===== src/rtl/rom_sma_pkg.sv =====
// Shared constants, types and the truth-table entry builder for the
// ROM-based sliced memory adder.
package rom_sma_pkg;

    localparam int NIB_W   = 4;
    localparam int ROM_LEN = 1 << (2 * NIB_W);

    // bit4 = slice carry out, bits3:0 = slice sum
    typedef logic [NIB_W:0] nib_sum_t;
    typedef nib_sum_t [ROM_LEN-1:0] rom_t;

    function automatic nib_sum_t build_entry(input logic [NIB_W-1:0] a,
                                             input logic [NIB_W-1:0] b,
                                             input logic             cin);
        return {1'b0, a} + {1'b0, b} + {{NIB_W{1'b0}}, cin};
    endfunction

    function automatic rom_t build_rom(input logic cin);
        rom_t t;
        for (int i = 0; i < ROM_LEN; i++) begin
            t[i] = build_entry(NIB_W'(i >> NIB_W), NIB_W'(i), cin);
        end
        return t;
    endfunction

endpackage


===== src/rtl/rom_sixteen_sma_adder_if.sv =====
// Operand/result bundle for the sliced memory adder; the adder is the slave.
interface rom_sixteen_sma_adder_if #(
    parameter int DATA_WIDTH = 8
);
    logic [DATA_WIDTH-1:0] a;
    logic [DATA_WIDTH-1:0] b;
    logic [DATA_WIDTH:0]   sum;

    modport master (output a, output b, input sum);
    modport slave  (input a, input b, output sum);
endinterface


===== src/rtl/rom_sma_nibble_rom.sv =====
// One 4-bit adder slice: two constant truth tables (carry-in 0 and 1)
// addressed by {a_nib,b_nib}, with the carry-in choosing between them.
module rom_sma_nibble_rom
    import rom_sma_pkg::*;
(
    input  logic [NIB_W-1:0] a_nib,
    input  logic [NIB_W-1:0] b_nib,
    input  logic             cin,
    output nib_sum_t         nib_sum
);

    localparam rom_t T0 = build_rom(1'b0);
    localparam rom_t T1 = build_rom(1'b1);

    logic [2*NIB_W-1:0] idx;

    assign idx     = {a_nib, b_nib};
    assign nib_sum = cin ? T1[idx] : T0[idx];

endmodule


===== src/rtl/rom_sixteen_sma_adder.sv =====
// Registered unsigned adder built from per-nibble ROM slices merged by
// carry-select; operands are registered on one edge, the sum on the next.
module rom_sixteen_sma_adder
    import rom_sma_pkg::*;
#(
    parameter int DATA_WIDTH = 8
) (
    input  logic                    clk,
    input  logic                    rst,
    rom_sixteen_sma_adder_if.slave  bus
);

    localparam int NSLICE = DATA_WIDTH / NIB_W;

    if ((DATA_WIDTH % NIB_W) != 0 || DATA_WIDTH < 4 || DATA_WIDTH > 32) begin : g_width_check
        $error("rom_sixteen_sma_adder: DATA_WIDTH=%0d must be a multiple of 4 in 4..32",
               DATA_WIDTH);
    end

    logic [DATA_WIDTH-1:0] a_reg;
    logic [DATA_WIDTH-1:0] b_reg;
    logic [DATA_WIDTH:0]   sum_reg;
    logic [DATA_WIDTH:0]   sum_next;
    logic [NSLICE:0]       carry;

    assign carry[0] = 1'b0;

    // Each slice picks its table from the previous slice's carry out.
    for (genvar i = 0; i < NSLICE; i++) begin : g_slice
        nib_sum_t slice_sum;

        rom_sma_nibble_rom u_rom (
            .a_nib   (a_reg[i*NIB_W +: NIB_W]),
            .b_nib   (b_reg[i*NIB_W +: NIB_W]),
            .cin     (carry[i]),
            .nib_sum (slice_sum)
        );

        assign sum_next[i*NIB_W +: NIB_W] = slice_sum[NIB_W-1:0];
        assign carry[i+1]                 = slice_sum[NIB_W];
    end

    assign sum_next[DATA_WIDTH] = carry[NSLICE];

    always_ff @(posedge clk or posedge rst) begin
        if (rst) begin
            a_reg   <= '0;
            b_reg   <= '0;
            sum_reg <= '0;
        end else begin
            a_reg   <= bus.a;
            b_reg   <= bus.b;
            sum_reg <= sum_next;
        end
    end

    assign bus.sum = sum_reg;

endmodule


===== src/flat_wrapper.sv =====
// flat-port wrapper written by rule: the top's interface ports become plain ports
module rom_sixteen_sma_adder_flat import rom_sma_pkg::*;
#(
    parameter int DATA_WIDTH = 8
)
  (clk, rst, bus_a, bus_b, bus_sum);
  rom_sixteen_sma_adder_if #(.DATA_WIDTH(DATA_WIDTH)) bus_i ();
  input  logic clk;
  input  logic rst;
  input wire logic [$bits(bus_i.a)-1:0] bus_a;
  input wire logic [$bits(bus_i.b)-1:0] bus_b;
  output wire logic [$bits(bus_i.sum)-1:0] bus_sum;
  assign bus_i.a = bus_a;
  assign bus_i.b = bus_b;
  assign bus_sum = bus_i.sum;
  rom_sixteen_sma_adder #(.DATA_WIDTH(DATA_WIDTH)) u_core (.clk(clk), .rst(rst), .bus(bus_i));
endmodule

===== config.mk =====
export PLATFORM = asap7
export DESIGN_NAME = rom_sixteen_sma_adder_flat
export DESIGN_NICKNAME = d
export VERILOG_FILES = /design/src/rtl/rom_sma_pkg.sv /design/src/rtl/rom_sixteen_sma_adder_if.sv /design/src/rtl/rom_sma_nibble_rom.sv /design/src/rtl/rom_sixteen_sma_adder.sv /design/src/flat_wrapper.sv
export SDC_FILE = /design/constraint.sdc
export NUM_CORES = 1
export LEC_CHECK = 0
export BUFFER_PORTS_ARGS = -buffer_cell BUFx2_ASAP7_75t_R
export CORE_AREA = 1 1 9.2 9.4
export CORNER = TC
export DETAILED_ROUTE_END_ITERATION = 12
export DIE_AREA = 0 0 10.2 10.4
export PLACE_DENSITY = 0.55
export SYNTH_ARGS = -nofsm -noshare
export SYNTH_HDL_FRONTEND = slang
export SYNTH_HIERARCHICAL = 1
export SYNTH_MINIMUM_KEEP_SIZE = 0
export SYNTH_SLANG_ARGS = --single-unit

===== constraint.sdc =====
# times in ps, capacitances in fF
create_clock -name clk -period 350 [get_ports clk]
set_input_delay 87.5 -clock clk [delete_from_list [all_inputs] [get_ports clk]]
set_output_delay 87.5 -clock clk [all_outputs]
set_load 1 [all_outputs]

==> flow_summary_export.csv, run 1 <==
group,metric,value,unit
synthesis,synth_area_leader_cell,"DFFASRHQNx1",
synthesis,synth_top_area_frac,0.4215,
grt,grt_max_degree,26,
cells_and_area,utilization,0.4026,
route,ant_nets,0,
synthesis,synth_cells,145,
sta,tns,0,ps
critical_path,cp_slowest_cell,"DFFASRHQNx1",
route,dr_total_vias,1275,
critical_path,r2r-end,"u_core/bus.sum[7]",
die,die_area,106.1,um2
die,chipWidth,10.20,um
power_and_ir_drop,power,176.4,uW
critical_path,crit_family,"adder cells",
critical_path,slowest_delay,69,ps
cts,postCtsHoldBufs,0,
sta,clock_skew,4.691,ps
route,drc_errors,0,
critical_path,r2r-start,"u_core/b_reg[0]",
critical_path,worst-setup-path-type,"reg -> reg",
placement,placed_cell_area,26.13,um2
die,io_pins,27,
run_status,status,"complete, no violations",
cts,cts_resized,0,
worst_hold_path,min_path_type,"in -> reg",
grt,grtUsageTotal,0.03763,
sta,drv_slew,0,
route,wire_per_inst,1.159,um
synthesis,syn-cell-area,22.48,um2
placement,dp_cells,252,
route,vias_per_cell,4.942,
cts,insertion_delay,49,ps
critical_path,crit_path_max_fanout,6,
sta,rsz0062_at_grt,"false",
die,dieHeight,10.40,um
critical_path,crit_chain,"INVx3, MAJx2, MAJx2, MAJx2, MAJx2, INVx3, AND3x1, AO32x1, OR3x1, AO22x2, XNOR2x1",
cells_and_area,stdcell_area,26.59,um2
sta,slew_headroom,0.7793,
cells_and_area,drive_gt1_frac,0.5051,
cells_and_area,final_nets,219,
run,cap_violations,0,
cts,ctsRootBufferMaster,"BUFx2",
cells_and_area,area_growth,18.29,%
sta,final-hold-violation-count,0,
power_and_ir_drop,ir_drop,1511,uV
placement,portBuffers,26,
cts,clockBufferDepth,2,
synthesis,synth_area_leaders,"DFFASRHQNx1, INVx3, BUFx6f",
synthesis,ys_warn_count,35,
critical_path,cp_common_cell,"MAJx2",
critical_path,ff2ff_setup_slack,9,ps
grt,first_global_vias,1221,
synthesis,synth_cell_type_count,23,
die,num_rows,30,
worst_hold_path,whs_path_depth,1,
cts,cts_tree,"done",
sta,fmax,2932,MHz
synthesis,syn_avg_cell_area,0.1550,um2
power_and_ir_drop,power_leakage,15.85,nW
cts,cts.sinks,25,
critical_path,reg2reg_depth,11,
critical_path,cp.required,383,ps
sta,period_minus_slack,341.1,ps
cells_and_area,largest_reg_flops,9,
die,start_util,0.3404,
sta,tightest_slew,70.63,ps
cts,htree_levels,1,
power_and_ir_drop,powerDensity,6632,mW/mm2
route,firstDrtPassIters,3,
critical_path,worst_setup_path_start_kind,"flip-flop",
sta,setup_violations,0,
critical_path,cp_num_buf_inv,2,
die,coreArea,66.05,um2
grt,grt_pass1_wl,516,um
placement,gp_congestion,0.5025,
cells_and_area,antenna_cells,0,
worst_hold_path,hold_end,"u_core/a_reg[4]",
sta,finalCritPeriodShare,0.9744,
critical_path,endpoint_kind,"flip-flop",
synthesis,ys_seq_area_frac,0.4215,
cts,clk_pin_slew,41,ps
route,totalWireLength,299,um
worst_hold_path,min-delay-start,"bus_a[4]",
route,drtIter0Drc,51,
critical_path,worstPathArrival,374,ps
placement,hpwl,237.3,um
synthesis,ys_ff_latch,25,
grt,grt-ovfl-total,0,
cells_and_area,instances_no_fill,258,
cts,cts_buffers,3,
-- final cells by class --
class,count,area [um2]
repair buffers,30,2.245
fillers,358,39.45
flip-flops and latches,25,9.477
multi-input cells,66,8.835
inverters,42,2.639
tie cells,31,1.356
well taps,60,1.750
clock buffers,4,0.2916
-- what timing repair did --
item | CTS | global route
setup endpoints to repair | 0 | 1
endpoints found under the hold margin | 0 | 0
setup buffers | 0 | 2
-- cell usage in the layout (no fill, tap or decap) --
| cell | netlist | final |
|---|---|---|
| INVx2 | 2 | 1 |
| XNOR2x1 | 4 | 4 |
| OA21x2 | 4 | 4 |
| AO211x2 | 2 | 2 |
| DFFASRHQNx1 | 25 | 25 |
| AO32x1 | 8 | 8 |
| BUFx2 | 0 | 30 |
| MAJx2 | 10 | 10 |
| AND3x1 | 4 | 4 |
| XNOR2x2 | 8 | 8 |
| OA31x2 | 2 | 2 |
| AO22x2 | 2 | 2 |
| INVx3 | 26 | 27 |
| TIEHIx1 | 1 | 25 |
| FAx1 | 2 | 2 |
| NAND2x1 | 4 | 4 |
| AO31x2 | 2 | 2 |
| AND4x2 | 2 | 2 |
| BUFx3 | 0 | 4 |
| OR3x1 | 6 | 6 |
| INVx1 | 14 | 14 |
| TIELOx1 | 1 | 6 |
| OA211x2 | 4 | 4 |
| AO21x2 | 2 | 2 |
-- per-stage QoR --
step                setup slack [ps]  hold slack (ps)
CTS                            5.314            28.19
floorplan                      1.672            66.64
global placement               14.16            68.24
finish                         8.946            29.93
detailed placement             10.34            68.19
global route                   1.447            26.53
-- synth_stat cells (all sizes together) --
cell type,number
AO32,8
OR3,6
FA,2
OA21,4
OA211,4
NAND2,4
MAJ,10
TIEHI,1
AO211,2
AO21,2
AO31,2
AND4,2
XNOR2,12
INV,42
AND3,4
DFFASRHQN,25
BUF,10
AO22,2
OA31,2
TIELO,1
-- cells by family (layout without fill, tap and decap cells) --
kind of cell             count (synthesis)  count (layout)  synth area share
AND/OR/NAND/NOR                         16              16           0.06485
other                                    2              31          0.003891
AO/OA/AOI/OAI                           26              26            0.1634
flip-flops                              25              25            0.4215
buffers and inverters                   52              76            0.1816
XOR/XNOR                                12              12           0.08820
adder cells (fa/ha/maj)                 12              12           0.07652
-- worst max path at each step --
| stage | start | cells past startpoint | endpoint | slack [ps] |
|---|---|---|---|---|
| finish | u_core/b_reg[0] | 11 | u_core/bus.sum[7] | 9 |
| detailed placement | u_core/b_reg[0] | 11 | u_core/bus.sum[7] | 10 |
| floorplan | u_core/b_reg[0] | 12 | u_core/bus.sum[7] | 2 |
| CTS | u_core/b_reg[0] | 11 | u_core/bus.sum[7] | 5 |
| global route | u_core/b_reg[0] | 11 | u_core/bus.sum[7] | 1 |
| global placement | u_core/b_reg[0] | 11 | u_core/bus.sum[7] | 14 |
-- routing by layer --
layer,track usage,wire length (um),share of wire
M5,0.01999,14,0.047
M7,0,0,0
M2,0.08651,120,0.40
M6,0,0,0
M3,0.06405,135,0.45
M4,0.01730,29,0.097
-- power breakdown --
group          leakage (nW)  internal, mW  total [mW]  switching [mW]
registers              4.51        0.0780      0.0841         0.00611
clock network         0.273        0.0117      0.0362          0.0245
logic                  11.1        0.0299      0.0561          0.0262
(Power assumes the default switching activity.)
==> inputs of run 2 (changes only) <==
--- a/config.mk
+++ b/config.mk
@@ -8,9 +8,11 @@
 export BUFFER_PORTS_ARGS = -buffer_cell BUFx2_ASAP7_75t_R
 export CORE_AREA = 1 1 9.2 9.4
 export CORNER = TC
+export CTS_CLUSTER_SIZE = 24
 export DETAILED_ROUTE_END_ITERATION = 12
 export DIE_AREA = 0 0 10.2 10.4
 export PLACE_DENSITY = 0.55
+export REMOVE_ABC_BUFFERS = 1
 export SYNTH_ARGS = -nofsm -noshare
 export SYNTH_HDL_FRONTEND = slang
 export SYNTH_HIERARCHICAL = 1
==> run 2 against run 1 <==
Compared with the run above: via count decreased by 0.24%; global-route usage decreased by 0.097 points; fmax decreased by 0.12%; die area unchanged; largest cell class unchanged; sequential power about the same; non-clock buffer count increased by 3; sequential cell count unchanged; combinational power increased by 2%.
==> flow_summary_export.csv, run 2 (synthesis gave the netlist of run 1 again) <==
group,metric,value,unit
sta,slew_headroom,0.7736,
die,num_rows,30,
route,vias_per_cell,4.874,
route,drc_errors,0,
critical_path,r2r-start,"u_core/b_reg[0]",
power_and_ir_drop,p_clk_frac,0.204,
die,start_util,0.3404,
critical_path,r2r-end,"u_core/bus.sum[7]",
power_and_ir_drop,powerDensity,6606,mW/mm2
cells_and_area,instances_no_fill,261,
sta,finalCritPeriodShare,0.9756,
cts,insertion_delay,49,ps
cells_and_area,drive_gt1_frac,0.5124,
cells_and_area,layout_common_cells,"BUFx2, INVx3, DFFASRHQNx1, TIEHIx1, INVx1",
critical_path,cp.required,384,ps
sta,clock_skew,3.517,ps
cts,cts_tree,"done",
die,die_area,106.1,um2
sta,rsz0062_at_grt,"true",
run_status,status,"complete, no violations",
critical_path,crit_chain,"INVx3, MAJx2, MAJx2, MAJx2, MAJx2, INVx3, AND3x1, AO32x1, OR3x1, AO22x2, XNOR2x1",
sta,whs,29.79,ps
worst_hold_path,hold_end,"u_core/a_reg[4]",
critical_path,worst_setup_path_start_kind,"flip-flop",
sta,setup_violations,0,
route,wire_per_inst,1.142,um
die,chipWidth,10.20,um
grt,grt_max_degree,26,
route,drtIter0Drc,20,
power_and_ir_drop,ir_drop,1284,uV
placement,gp_congestion,0.4920,
power_and_ir_drop,p_int,120.4,uW
cts,clockBufferDepth,2,
grt,grt-ovfl-total,0,
power_and_ir_drop,power_leakage,16.16,nW
cells_and_area,final_nets,222,
cells_and_area,layout.cells.most_common,"BUFx2",
route,dr_total_vias,1272,
cells_and_area,antenna_cells,0,
cts,ctsRootBufferMaster,"BUFx2",
critical_path,cp_slowest_cell,"DFFASRHQNx1",
critical_path,crit_family,"adder cells",
grt,grtUsageTotal,0.03666,
critical_path,slowest_delay,70,ps
cts,cts.sinks,25,
sta,fmax,2929,MHz
grt,grt_pass1_wl,498,um
sta,final-hold-violation-count,0,
route,totalWireLength,298,um
sta,period_minus_slack,341.5,ps
route,ant_nets,0,
run,cap_violations,0,
sta,tightest_slew,72.45,ps
cells_and_area,largest_reg_flops,9,
worst_hold_path,min-delay-start,"bus_a[4]",
die,coreArea,66.05,um2
critical_path,cp_common_cell,"MAJx2",
route,firstDrtPassIters,2,
power_and_ir_drop,switching_share,0.3212,
worst_hold_path,min_path_type,"in -> reg",
sta,drv_slew,0,
critical_path,reg2reg_depth,11,
cells_and_area,area_growth,19.46,%
die,dieHeight,10.40,um
power_and_ir_drop,p_seq_frac,0.474,
power_and_ir_drop,switchingPower,56.99,uW
critical_path,crit_start,"u_core/b_reg[0]",
placement,portBuffers,26,
critical_path,endpoint_kind,"flip-flop",
power_and_ir_drop,combPwrFrac,0.322,
cts,htree_levels,1,
placement,dp_cells,254,
cts,cts_buffers,3,
grt,first_global_vias,1211,
critical_path,worstPathArrival,375,ps
cts,clk_pin_slew,41,ps
critical_path,crit_path_max_fanout,5,
critical_path,cp_num_buf_inv,2,
die,io_pins,27,
critical_path,worst-setup-path-type,"reg -> reg",
cts,postCtsHoldBufs,0,
worst_hold_path,whs_path_depth,1,
critical_path,ff2ff_setup_slack,9,ps
placement,hpwl,236.2,um
[run 2: changes by cell type in the layout (fill, tap and decap cells not counted), sizes merged]
cell  delta
BUF      +3
[run 2: power groups by stage]
stage	clock network, mW	logic [mW]	registers [mW]
final	0.0362	0.0571	0.0840
after detailed placement	0	0.0559	0.0866
after global placement	0	0.0557	0.0865
after global routing	0.0392	0.0603	0.0843
after CTS	0.0376	0.0571	0.0841
after floorplan	0	0.0425	0.0864
[run 2: stage by stage]
step	TNS (ps)	utilization	area, um2	power (mW)	worst slack (ps)
2_1_floorplan	0	-	22.29	0.1288	2.275
3_5_place_dp	-1.432	0.3980	26.29	0.1425	-1.432
6_report	0	0.4066	26.86	0.1774	8.540
5_1_grt	-2.297	0.4066	26.86	0.1838	-2.297
4_1_cts	0	0.4053	26.77	0.1787	0.9126
3_3_place_gp	0	0.3980	26.29	0.1422	4.742
[run 2: final cells by class]
type                            count  area, um2
Clock buffer                        4     0.2916
Fill cell                         365      39.19
Inverter                           42      2.639
Multi-Input combinational cell     66      8.835
Sequential cell                    25      9.477
Tap cell                           60      1.750
Tie cell                           31      1.356
Timing Repair Buffer               33      2.508
[run 2: worst max-delay path by stage]
stage                     cells past startpoint                end
after floorplan                              11  u_core/bus.sum[7]
after global placement                       11  u_core/bus.sum[7]
after detailed placement                     11  u_core/bus.sum[7]
after CTS                                    11  u_core/bus.sum[7]
after global routing                         11  u_core/bus.sum[7]
final                                        11  u_core/bus.sum[7]
[run 2: per-layer routing]
layer | routed length [um] | track usage
M2 | 112 | 0.07583
M3 | 146 | 0.07016
M4 | 26 | 0.01651
M5 | 13 | 0.01842
M6 | 0 | 0
M7 | 0 | 0
[run 2: worst reg2reg max path: stages, from the launching register on]
cell,delay (ps)
DFFASRHQNx1,70
INVx3,10
MAJx2,27
MAJx2,27
MAJx2,29
MAJx2,35
INVx3,15
AND3x1,27
AO32x1,25
OR3x1,17
AO22x2,23
XNOR2x1,21
[run 2: what timing repair did]
item / in CTS / in global routing
setup buffers: 2 / 1
pin swaps: 1 / 6
hold endpoints to repair: 0 / 0
setup endpoints to repair: 1 / 1
resized for setup: 1 / 0
